[src/rtl/ser_add_pkg.sv]
// ============================================================================
// Module      : ser_add_pkg
// Description : Shared FSM state encoding and default operand width for the
//               bit-serial adder.
// Revision    : 1.0 - initial release
// ============================================================================
`default_nettype none

package ser_add_pkg;

  localparam int DEFAULT_WIDTH = 8;

  typedef enum logic [1:0] {
    IDLE = 2'b00,
    RUN  = 2'b01,
    DONE = 2'b10
  } state_t;

endpackage

`default_nettype wire

[src/rtl/fa_ha.sv]
// ============================================================================
// Module      : fa_ha
// Description : 1-bit full adder built from two half adders.
// Revision    : 1.0 - initial release
// ============================================================================
`default_nettype none

module fa_ha (
  input  logic a,
  input  logic b,
  input  logic ci,
  output logic s,
  output logic co
);

  logic w_s1;
  logic w_c1;
  logic w_c2;

  assign w_s1 = a ^ b;
  assign w_c1 = a & b;
  assign s    = w_s1 ^ ci;
  assign w_c2 = w_s1 & ci;
  assign co   = w_c1 | w_c2;

endmodule

`default_nettype wire

[src/rtl/serial_adder_ctrl.sv]
// ============================================================================
// Module      : serial_adder_ctrl
// Description : Bit-serial adder, LSB first, one full-adder step per cycle.
// Revision    : 1.0 - initial release
// ============================================================================
`default_nettype none

module serial_adder_ctrl
  import ser_add_pkg::*;
#(
  parameter int WIDTH = DEFAULT_WIDTH
) (
  input  logic             clk,
  input  logic             rst,
  input  logic             start,
  input  logic [WIDTH-1:0] a,
  input  logic [WIDTH-1:0] b,
  input  logic             c_in,
  output logic             busy,
  output logic             done,
  output logic [WIDTH-1:0] sum,
  output logic             c_out
);

  localparam int CNT_W = (WIDTH > 1) ? $clog2(WIDTH) : 1;
  localparam logic [CNT_W-1:0] C_LAST_BIT = CNT_W'(WIDTH - 1);

  state_t           state_q, state_d;
  logic [WIDTH-1:0] a_q, a_d;
  logic [WIDTH-1:0] b_q, b_d;
  logic [WIDTH-1:0] sum_q, sum_d;
  logic             carry_q, carry_d;
  logic [CNT_W-1:0] cnt_q, cnt_d;
  logic             busy_q, busy_d;
  logic             done_q, done_d;
  logic             fa_s;
  logic             fa_co;

  fa_ha u_fa (
    .a  (a_q[0]),
    .b  (b_q[0]),
    .ci (carry_q),
    .s  (fa_s),
    .co (fa_co)
  );

  always_comb begin
    state_d = state_q;
    a_d     = a_q;
    b_d     = b_q;
    sum_d   = sum_q;
    carry_d = carry_q;
    cnt_d   = cnt_q;
    busy_d  = 1'b0;
    done_d  = 1'b0;
    case (state_q)
      IDLE: begin
        if (start) begin
          state_d = RUN;
          a_d     = a;
          b_d     = b;
          carry_d = c_in;
          cnt_d   = '0;
          sum_d   = '0;
          busy_d  = 1'b1;
        end
      end
      RUN: begin
        a_d     = a_q >> 1;
        b_d     = b_q >> 1;
        sum_d   = {fa_s, sum_q[WIDTH-1:1]};
        carry_d = fa_co;
        // Counter parks at zero after the last bit instead of wrapping.
        if (cnt_q == C_LAST_BIT) begin
          cnt_d   = '0;
          state_d = DONE;
          done_d  = 1'b1;
        end else begin
          cnt_d  = cnt_q + CNT_W'(1);
          busy_d = 1'b1;
        end
      end
      DONE: begin
        state_d = IDLE;
      end
      default: begin
        state_d = IDLE;
      end
    endcase
  end

  always_ff @(posedge clk) begin
    if (rst) begin
      state_q <= IDLE;
      a_q     <= '0;
      b_q     <= '0;
      sum_q   <= '0;
      carry_q <= 1'b0;
      cnt_q   <= '0;
      busy_q  <= 1'b0;
      done_q  <= 1'b0;
    end else begin
      state_q <= state_d;
      a_q     <= a_d;
      b_q     <= b_d;
      sum_q   <= sum_d;
      carry_q <= carry_d;
      cnt_q   <= cnt_d;
      busy_q  <= busy_d;
      done_q  <= done_d;
    end
  end

  assign busy  = busy_q;
  assign done  = done_q;
  assign sum   = sum_q;
  assign c_out = carry_q;

endmodule

`default_nettype wire

[config.mk]
export PLATFORM = asap7
export DESIGN_NAME = serial_adder_ctrl
export DESIGN_NICKNAME = d
export VERILOG_FILES = /design/src/rtl/ser_add_pkg.sv /design/src/rtl/fa_ha.sv /design/src/rtl/serial_adder_ctrl.sv
export SDC_FILE = /design/constraint.sdc
export NUM_CORES = 1
export LEC_CHECK = 0
export BUFFER_PORTS_ARGS = -buffer_cell BUFx2_ASAP7_75t_R
export CORE_ASPECT_RATIO = 0.7
export CORE_UTILIZATION = 50
export CORNER = TC
export CTS_CLUSTER_DIAMETER = 40
export DETAILED_ROUTE_END_ITERATION = 16
export MAX_ROUTING_LAYER = M5
export PLACE_DENSITY_LB_ADDON = 0.15
export SLEW_MARGIN = 20
export SYNTH_ARGS = -nofsm -noshare
export SYNTH_HDL_FRONTEND = slang
export SYNTH_SLANG_ARGS = --single-unit
[constraint.sdc]
# times in ps, capacitances in fF
create_clock -name clk -period 510 [get_ports clk]
set_input_delay 102 -clock clk [delete_from_list [all_inputs] [get_ports clk]]
set_output_delay 102 -clock clk [all_outputs]
set_load 2 [all_outputs]
Word-level counts from Yosys, hierarchy flattened --
Index checks and enable logic that the tools add are counted.
Word-level totals: logic and storage cells 42, input bits 20, output and inout bits 11, flip-flop bits (word level) 32
Cells by class: add/subtract/negate cells 1, bitwise gates (word level) 6, reductions and logical operators 5, equal/unequal tests 4, muxes and demuxes 18
Operator list (number):
- $pmux 8 s2 | 3
- $mux 8 | 3
- $mux 3 | 2
- $pmux 3 s2 | 1
- $mux 1 | 4
- $mux 2 | 2
- $ne 2x2->1 const B | 2
- $pmux 1 s2 | 2
- $pmux 2 s2 | 1
- $reduce_and 2->1 | 2
- $add 3x1->3 const B | 1
- $eq 3x3->1 const B | 1
- $and 1x1->1 | 2
- $eq 2x1->1 const B | 1
- $logic_not 2->1 | 1
- $reduce_bool 2->1 | 1
- $reduce_or 2->1 | 1
- $xor 1x1->1 | 2
- $not 1->1 | 1
- $or 1x1->1 | 1

Depth between registers and ports, before layout --
Gate-level depths: netlist of the first run.
depth after elaboration 4, gate-level depth with buffers 7, mapped depth without buffers 4

By module --
A second synthesis of the first run with hierarchy kept.
Second synthesis, totals: cell total of the unflattened synthesis 148, area total of the unflattened synthesis 21.797 µm²
Modules (own cells, without submodules):
- serial_adder_ctrl | instances 1, cells an instance 145, area an instance 21.447 µm², seq. area each 9.331 µm²
- fa_ha | instances 1, cells an instance 3, area an instance 0.350 µm², seq. area each 0.000 µm²

Worst setup path before layout of the first run --
OpenSTA, ideal clock, no wires.
path kind input to register, start in rst, end reg cnt_q[2], path buffers 1, arrival 225.2 ps, library setup time 20.5 ps, setup slack 264.4 ps, cell stages on the path 4, required time 489.5 ps, path through BUFx2 -> INVx1 -> AND4x2 -> AO32x1
RTL lines:
- start, declared | line serial_adder_ctrl.sv:14 | input logic rst,
- end signal, assigned | line serial_adder_ctrl.sv:108 | cnt_q <= cnt_d;
- end, declared | line serial_adder_ctrl.sv:33 | logic [CNT_W-1:0] cnt_q, cnt_d;

Worst setup path after layout of the first run --
start reg state_q[0], end reg sum_q[5] (netlist: sum[5])
On the way: cells in the longest elaborated chain, start to end 3, elaborated cells between the ends (all ways) 6, classes of those cells 2 x eq/ne; 1 x mux; 3 x reduce/logical
Ends and longest elaborated chain:
- start, declared | line serial_adder_ctrl.sv:28 | state_t state_q, state_d;
- start signal, assigned | line serial_adder_ctrl.sv:103 | state_q <= state_d;
- $eq 2x1->1 or $logic_not 2->1 (tied branches) | line serial_adder_ctrl.sv:56 | case (state_q)
- $reduce_bool 2->1 (no source line) or $ne 2x2->1 (tied branches)
- $reduce_and 2->1 (no source line)
- end signal, assigned | line serial_adder_ctrl.sv:106 | sum_q <= sum_d;
- end, declared | line serial_adder_ctrl.sv:31 | logic [WIDTH-1:0] sum_q, sum_d;
Parallel ways exist; a longest one is shown, timed or not. A chain may end at the register's enable or synchronous reset.

==> summary.txt, run 1 <==
Detailed routing
  – Routed wire length: 334 µm
  – Vias/cell: 6.12
  – M3 WL: 147 µm
  – First drt pass iteration count: 2
  – M4 wire len: 18 µm
  – DRC Markers: 0
  – DR vias: 1298
  – Wire length per cell: 1.58 µm
  – Remaining antenna violation count after routing: 0
  – WL M2: 153 µm
  – Initial DRC Count: 33

Timing
  – Setup TNS: 0 ps
  – Fin crit share: 0.581
  – Max Fclk: 3.38 GHz
  – Hold Violations, Final: 0
  – Worst-margin pin slew: 160 ps
  – Pins Over Slew Limit: 0
  – Min cycle time layout: 296 ps
  – Slew HR: 0.501
  – Final setup fails: 0
  – RSZ-0062 raised after global routing: false
  – Worst Skew: 4.67 ps

CTS
  – Clock Latency Late Sink: 50 ps
  – CTS tree: built
  – Clock Sinks: 32
  – Reg clk slew, reported paths: 28 ps
  – TritonCTS Buffers: 5
  – H-tree depth: 2
  – Setup bufs post-CTS: 0
  – Root Driver: BUFx2
  – Post-CTS Resized: 0
  – Post-CTS Hold Fix Bufs: 0
  – Clock Path Buffers: 2

Placed design
  – PortBufs: 30
  – Placed Area: 23.9 µm²
  – Placed wire-length estimate: 241 µm
  – Gpl congestion: 0.539

Yosys
  – Synth area leaders: DFFHQNx1, AOI221x1, OA21x2
  – Flops & latches, synth: 32
  – Cells after Synth: 145
  – Mapped cell area: 21.8 µm²
  – Top cell type by total area after synthesis: DFFHQNx1
  – Mean Syn Cell Area: 0.150 µm²
  – Register area share after synthesis: 0.428
  – Cell variety after synth: 26
  – Synthesized Nets: 166
  – Synth top area share: 0.428
  – Ys Warns: 1

Die
  – Core ar.: 42.3 µm²
  – Chip Width: 9.89 µm
  – Initial core utilization: 0.516
  – Die ar.: 74.4 µm²
  – Die Span Y: 7.52 µm
  – I/O Pins: 31
  – Rows: 20

Final layout
  – N_diodes: 0
  – Share of cells above drive strength 1: 0.378
  – Final Cell Area: 24.5 µm²
  – Fill cell count: 239
  – Final core occ: 0.578
  – Nets: 193
  – Area delta synth->final: 12.2%

Power and ir drop
  – Pwr/cell area: 5970 mW/mm²
  – Final Power: 0.146 mW
  – VDD IR-drop max: 0.00166 V
  – Leak: 18.0 nW

Setup path
  – Sequence of cells on the critical path: INVx8 -> OAI21x1 -> NAND2x2 -> OAI22x1
  – Startpoint Class: flip-flop
  – Crit-path slowest cell: DFFHQNx1
  – Worst EP arrival: 330 ps
  – Max incr delay on CP: 100 ps
  – Crit path max-delay family: compound AO/OA/AOI/OAI gates
  – CP Buf/Inv Count: 1
  – Crit path capture type: flip-flop
  – Req. time, crit path: 544 ps
  – Worst Path Class, Setup: reg -> reg
  – Worst Path Max Fanout: 16

Global route
  – Vias in the first global route: 1335
  – Grt total ovfl: 0
  – All-Layer GR Usage: 0.0792
  – Global-route wire length before repair: 575 µm
  – Largest net degree at the start of global routing: 29

Min path
  – Worst hold path class: reg -> reg

Run status
  – Status: finished clean

Flow run
  – Max cap viols: 0
logic make-up (layout without fill, tap and decap cells):
logic type,Yosys count,count (layout),share of synthesized area
AOI/OAI and AO/OA,51,51,0.323
adders and majority gates,1,1,0.00936
buffers and inverters,29,56,0.102
DFF,32,32,0.428
and+or+nand+nor,32,32,0.137
cell usage after synthesis:
master	instances
AO32x1	2
NAND2x2	2
AOI211x1	1
OA211x2	1
AO21x1	1
AND4x1	1
BUFx3	2
AND3x1	1
AND2x2	1
NOR2x1	8
BUFx6f	1
INVx1	18
BUFx2	3
OAI22x1	8
NAND2x1	13
BUFx12f	2
OR3x1	4
DFFHQNx1	32
AND4x2	2
OA21x2	21
FAx1	1
AOI221x1	13
INVx8	1
AOI21x1	1
BUFx4f	2
OAI21x1	3
worst paths after layout:
kind | start | cells past startpoint | slack [ps] | end
max | state_q[0]$_SDFFE_PP0P_ | 4 | 214 | sum[5]$_SDFFE_PP0P_
min | sum[0]$_SDFFE_PP0P_ | 1 | 52 | sum[0]$_SDFFE_PP0P_
max reg2reg | state_q[0]$_SDFFE_PP0P_ | 4 | 214 | sum[5]$_SDFFE_PP0P_
min reg2reg | sum[0]$_SDFFE_PP0P_ | 1 | 52 | sum[0]$_SDFFE_PP0P_
power breakdown:
part	internal (mW)	leakage [nW]	total (mW)	switching (mW)
logic	0.0107	10.2	0.0233	0.0126
registers	0.0787	7.16	0.0822	0.00351
clock network	0.0171	0.614	0.0406	0.0235
cells in the final DEF (no fill, tap or decap):
cell / count
AND2x2: 1
AND3x1: 1
AND4x1: 1
AND4x2: 2
AO21x1: 1
AO32x1: 2
AOI211x1: 1
AOI21x1: 1
AOI221x1: 13
BUFx2: 35
BUFx4f: 2
DFFHQNx1: 32
FAx1: 1
INVx1: 18
INVx8: 1
NAND2x1: 13
NAND2x2: 2
NOR2x1: 8
OA211x2: 1
OA21x2: 21
OAI21x1: 3
OAI22x1: 8
OR3x1: 4
layer usage:
layer | GRT usage | up-vias | part of all wire
M7 | - | - | 0
M2 | 0.147 | 666 | 0.46
M3 | 0.103 | 51 | 0.44
M6 | - | 0 | 0
M1 | - | 558 | -
M5 | 0.0263 | 0 | 0.045
M4 | 0.0245 | 23 | 0.054
cell type report:
| cell class | count | area [µm²] | area share |
|---|---|---|---|
| inverter | 19 | 0.933 | 0.0382 |
| sequential | 32 | 9.33 | 0.382 |
| tap | 40 | 1.17 | 0.0477 |
| clock buffer | 7 | 0.598 | 0.0244 |
| multi-input combinational | 84 | 10.2 | 0.419 |
| timing repair buffer | 30 | 2.19 | 0.0894 |
sequential cells by signal (all words and copies together), names as in the netlist:
| signal | count |
|---|---|
| a_q | 8 |
| b_q | 8 |
| sum | 8 |
| cnt_q | 3 |
| state_q | 2 |
| busy | 1 |
| c_out | 1 |
| done | 1 |
through the flow:
stage / instances / hold WS, ps / setup WS (ps)
final: 212 / 52.3 / 214
after global routing: 212 / 53.9 / 199
after CTS: 212 / 53.1 / 215
after detailed placement: 205 / 53.6 / 213
after global placement: 205 / 52.7 / 216
after floorplan: 145 / 51.2 / 264
No activity file was read; power rests on OpenSTA's default activity.
==> run 2, diff against run 1 <==
==> constraint.sdc (replaced) <==
# times in ps, capacitances in fF
create_clock -name clk -period 300 [get_ports clk]
set_input_delay 60 -clock clk [delete_from_list [all_inputs] [get_ports clk]]
set_output_delay 60 -clock clk [all_outputs]
set_load 2 [all_outputs]
==> run 2 against run 1 <==
Net effect:
- utilization up 1.1 points
- flip-flop and latch count unchanged
- critical path type unchanged
- largest cell class unchanged
- worst setup slack worse by 160 ps
- register-to-register slack worse by 160 ps
- clock skew down 0.68 ps
==> summary.txt, run 2 (synthesis results as in run 1) <==
Die
  – I/O Pins: 31
  – Core ar.: 42.3 µm²
  – Chip Width: 9.89 µm
  – Die Span Y: 7.52 µm
  – Initial core utilization: 0.516
  – Rows: 20
  – Die ar.: 74.4 µm²

Power and ir drop
  – Pwr/cell area: 10200 mW/mm²
  – NetSw: 0.0716 mW
  – Final Power: 0.255 mW
  – Int Power: 0.184 mW
  – VDD IR-drop max: 0.00311 V
  – Power share of the combinational group: 0.165
  – Sequential Power Share: 0.545
  – Clk pwr share: 0.290
  – Sw frac: 0.281
  – Leak: 18.6 nW

Final layout
  – Most common cell after layout, fill and taps aside: BUFx2
  – Area delta synth->final: 14.4%
  – Final Cell Area: 24.9 µm²
  – Final core occ: 0.590
  – Most frequent cells in the layout: BUFx2, DFFHQNx1, OA21x2
  – Share of cells above drive strength 1: 0.395
  – Nets: 197
  – N_diodes: 0

CTS
  – Post-CTS Hold Fix Bufs: 0
  – Clock Path Buffers: 2
  – TritonCTS Buffers: 5
  – Setup bufs post-CTS: 0
  – Clock Latency Late Sink: 51 ps
  – Clock Sinks: 32
  – Post-CTS Resized: 0
  – H-tree depth: 2
  – Root Driver: BUFx2
  – CTS tree: built
  – Reg clk slew, reported paths: 32 ps

Timing
  – Worst Skew: 4.00 ps
  – Final setup fails: 0
  – Worst-margin pin slew: 104 ps
  – Min cycle time layout: 245 ps
  – Hold Violations, Final: 0
  – Max Fclk: 4.08 GHz
  – Setup TNS: 0 ps
  – Fin crit share: 0.817
  – Pins Over Slew Limit: 0
  – RSZ-0062 raised after global routing: false
  – Slew HR: 0.675

Setup path
  – Req. time, crit path: 335 ps
  – Worst Path Max Fanout: 10
  – Crit path capture type: flip-flop
  – Worst Path Class, Setup: reg -> reg
  – Startpoint Class: flip-flop
  – Worst EP arrival: 280 ps

Detailed routing
  – Vias/cell: 6.24
  – DRC Markers: 0
  – DR vias: 1354
  – Wire length per cell: 1.55 µm
  – First drt pass iteration count: 3
  – Initial DRC Count: 35
  – Remaining antenna violation count after routing: 0
  – Routed wire length: 336 µm

Global route
  – Vias in the first global route: 1347
  – Global-route wire length before repair: 579 µm
  – Largest net degree at the start of global routing: 27
  – Grt total ovfl: 0
  – All-Layer GR Usage: 0.0783

Min path
  – Worst hold path class: in -> reg

Flow run
  – Max cap viols: 0

Placed design
  – Placed Area: 24.3 µm²
  – PortBufs: 30
  – Gpl congestion: 0.508
  – Placed wire-length estimate: 247 µm

Run status
  – Status: finished clean
## run 2: final timing paths
check | startpoint | endpoint | slack (ps) | depth (start not counted)
worst max-delay path | state_q[1]$_SDFFE_PP0P_ | sum[4]$_SDFFE_PP0P_ | 55 | 3
worst min-delay path | b[2] | b_q[2]$_SDFFE_PP0P_ | 34 | 3
worst max register to register | state_q[1]$_SDFFE_PP0P_ | sum[4]$_SDFFE_PP0P_ | 55 | 3
worst min register to register | sum[0]$_SDFFE_PP0P_ | sum[0]$_SDFFE_PP0P_ | 52 | 1
## run 2: power groups by stage
stage / Combinational (mW) / Clock (mW) / Sequential, mW
global route: 0.0442 / 0.0791 / 0.139
finish: 0.0420 / 0.0741 / 0.139
CTS: 0.0423 / 0.0753 / 0.139
global placement: 0.0418 / 0 / 0.144
floorplan: 0.0371 / 0 / 0.143
detailed placement: 0.0422 / 0 / 0.144
## run 2: cell type report
class,count,area (µm²)
Clock buffer,7,0.598
Clock inverter,1,0.0729
Fill cell,228,17.4
Inverter,19,0.933
Multi-Input combinational cell,84,10.2
Sequential cell,32,9.33
Tap cell,40,1.17
Timing Repair Buffer,34,2.60
## run 2: per-layer routing
metal,share of wire,track usage,vias up,wire [µm]
M2,0.45,0.142,704,152
M1,-,-,567,-
M6,0,-,0,0
M7,0,-,-,0
M4,0.065,0.0283,25,22
M3,0.44,0.106,58,147
M5,0.039,0.0206,0,13
## run 2: per-stage QoR
stage | setup slack [ps] | hold slack, ps | instances
4_1_cts | 55.5 | 33.1 | 217
3_3_place_gp | 65.1 | 52.7 | 209
3_5_place_dp | 61.9 | 53.3 | 209
5_1_grt | 45.4 | 33.1 | 217
2_1_floorplan | 93.3 | 51.2 | 145
6_report | 54.9 | 33.9 | 217
## run 2: worst max-delay path, cell delays in order (launching register included)
cell and delay, ps:
DFFHQNx1 95, INVx1 35, OR3x1 72, OAI22x1 27
==> run 3, diff against run 2 <==
--- a/config.mk
+++ b/config.mk
@@ -5,6 +5,7 @@
 export SDC_FILE = /design/constraint.sdc
 export NUM_CORES = 1
 export LEC_CHECK = 0
+export ABC_AREA = 1
 export BUFFER_PORTS_ARGS = -buffer_cell BUFx2_ASAP7_75t_R
 export CORE_ASPECT_RATIO = 0.7
 export CORE_UTILIZATION = 50
==> constraint.sdc (replaced) <==
# times in ps, capacitances in fF
create_clock -name clk -period 260 [get_ports clk]
set_input_delay 52 -clock clk [delete_from_list [all_inputs] [get_ports clk]]
set_output_delay 52 -clock clk [all_outputs]
set_load 2 [all_outputs]
==> run 3 against run 2 <==
Net effect:
- sequential power is 15% higher
- critical endpoint is now c_out$_SDFFE_PP0P_
- clock power is 8.6% higher
- hold slack worse by 11 ps
- global-route usage is 0.17 points higher
==> summary.txt, run 3 <==
Timing
  – Worst-margin pin slew: 107 ps
  – RSZ-0062 raised after global routing: false
  – Worst Skew: 3.53 ps
  – Final setup fails: 0
  – Min cycle time layout: 224 ps
  – Setup TNS: 0 ps
  – Hold Violations, Final: 0
  – Fin Hold WS: 23.3 ps
  – Slew HR: 0.666
  – Max Fclk: 4.46 GHz
  – Fin crit share: 0.863
  – Pins Over Slew Limit: 0

Detailed routing
  – First drt pass iteration count: 2
  – DR vias: 1540
  – DRC Markers: 0
  – Remaining antenna violation count after routing: 0
  – Vias/cell: 5.72
  – Routed wire length: 359 µm
  – Initial DRC Count: 14
  – Wire length per cell: 1.33 µm

CTS
  – Reg clk slew, reported paths: 29 ps
  – H-tree depth: 2
  – Clock Path Buffers: 2
  – Clock Sinks: 32
  – Root Driver: BUFx2
  – TritonCTS Buffers: 5
  – Post-CTS Resized: 0
  – Clock Latency Late Sink: 50 ps
  – CTS tree: built
  – Setup bufs post-CTS: 0
  – Post-CTS Hold Fix Bufs: 0

Setup path
  – Crit path max-delay family: simple AND/OR/NAND/NOR gates
  – Sequence of cells on the critical path: INVx2 -> NAND2x2 -> AND2x2 -> NOR2x1 -> AOI21x1
  – Worst Path Max Fanout: 19
  – Worst flop-to-flop path startpoint: state_q[0]$_SDFFE_PP0P_
  – Crit-path slowest cell: DFFHQNx1
  – Crit path capture type: flip-flop
  – Worst Path Class, Setup: reg -> reg
  – CP Buf/Inv Count: 1
  – Req. time, crit path: 297 ps
  – Startpoint Class: flip-flop
  – Max incr delay on CP: 77 ps
  – Worst EP arrival: 261 ps
  – Setup crit start: state_q[0]$_SDFFE_PP0P_

Final layout
  – Share of cells above drive strength 1: 0.273
  – Fill cell count: 269
  – N_diodes: 0
  – Final core occ: 0.588
  – Register area: 9.33 µm²
  – Most common cell after layout, fill and taps aside: NAND2x1
  – Multi-input gate area: 12.5 µm²
  – Layout Cells excl Fill: 269
  – Area delta synth->final: 13.6%
  – Nets: 248
  – Most frequent cells in the layout: NAND2x1, BUFx2, INVx1, DFFHQNx1, AOI21x1

Yosys
  – Mapped cell area: 24.4 µm²
  – Mean Syn Cell Area: 0.124 µm²
  – Top cell type by total area after synthesis: DFFHQNx1
  – Cell variety after synth: 21
  – Synth async-reset ratio: 0
  – Synthesized Nets: 218
  – Synth top area share: 0.382
  – Prevailing post-synth register cell: DFFHQNx1
  – Synth area leaders: DFFHQNx1, NAND2x1, AOI21x1
  – Register area share after synthesis: 0.382
  – Flops & latches, synth: 32
  – Top post-synthesis cells by count: NAND2x1, DFFHQNx1, INVx1
  – Cells after Synth: 197
  – Ys Warns: 1
  – Most common cell in the synthesized netlist: NAND2x1

Global route
  – Vias in the first global route: 1539
  – Global-route wire length before repair: 637 µm
  – All-Layer GR Usage: 0.0799
  – Largest net degree at the start of global routing: 27
  – Grt total ovfl: 0

Placed design
  – PortBufs: 30
  – Placed Cells incl. Taps: 262
  – Gpl congestion: 0.530
  – Placed wire-length estimate: 268 µm

Power and ir drop
  – Pwr/cell area: 11100 mW/mm²
  – VDD IR-drop max: 0.00323 V
  – Final Power: 0.309 mW
  – Leak: 21.3 nW

Die
  – Die ar.: 81.2 µm²
  – Chip Width: 10.4 µm
  – I/O Pins: 31
  – Core ar.: 47.2 µm²
  – Die Span Y: 7.85 µm
  – Rows: 21
  – Initial core utilization: 0.518

Min path
  – Hold wc startpoint: a[7]
  – Worst hold path class: in -> reg

Flow run
  – Max cap viols: 0

Run status
  – Status: finished clean
[run 3: worst reg2reg max path: stages, from the launching register on]
cell	delay [ps]
DFFHQNx1	77
INVx2	17
NAND2x2	51
AND2x2	42
NOR2x1	11
AOI21x1	13
[run 3: final cells by class]
| type | count | area share |
|---|---|---|
| Tap cell | 42 | 0.0441 |
| Sequential cell | 32 | 0.336 |
| Multi-Input combinational cell | 120 | 0.450 |
| Inverter | 35 | 0.0578 |
| Timing Repair Buffer | 33 | 0.0904 |
| Clock buffer | 7 | 0.0215 |
[run 3: path summary, 6_finish.rpt]
check,end,slack [ps],cells after the start
max,c_out$_SDFFE_PP0P_,36,5
min,a_q[7]$_SDFFE_PP0P_,23,3
min reg2reg,sum[0]$_SDFFE_PP0P_,51,1
max reg2reg,c_out$_SDFFE_PP0P_,36,5
[run 3: cells by family (layout without fill, tap and decap cells)]
family | after synthesis | after routing | synth area share
AO/OA/AOI/OAI | 49 | 49 | 0.242
adder cells (fa/ha/maj) | 1 | 1 | 0.00836
buffers and inverters | 45 | 75 | 0.107
flip-flops | 32 | 32 | 0.382
AND/OR/NAND/NOR | 70 | 70 | 0.261
[run 3: metal layers]
layer  up-vias  routed length [µm]  GRT usage
M1         662                   -          -
M2         799                 169      0.140
M3          54                 152      0.110
M4          25                  18     0.0245
M5           0                  19     0.0263
M6           0                   0          -
M7           -                   0          -
[run 3: through the flow]
stage               area [µm²]  worst slack [ps]
detailed placement        27.1              35.7
global placement          27.1              39.4
floorplan                 24.4              60.0
finish                    27.7              35.6
global route              27.7              29.8
CTS                       27.7              35.3
[run 3: power by group]
| group | total [mW] | switching [mW] | internal [mW] | leakage (nW) |
|---|---|---|---|---|
| clock network | 0.0805 | 0.0469 | 0.0336 | 0.614 |
| registers | 0.160 | 0.00389 | 0.156 | 7.16 |
| logic | 0.0683 | 0.0428 | 0.0255 | 13.6 |
| total | 0.309 | 0.0936 | 0.215 | 21.3 |
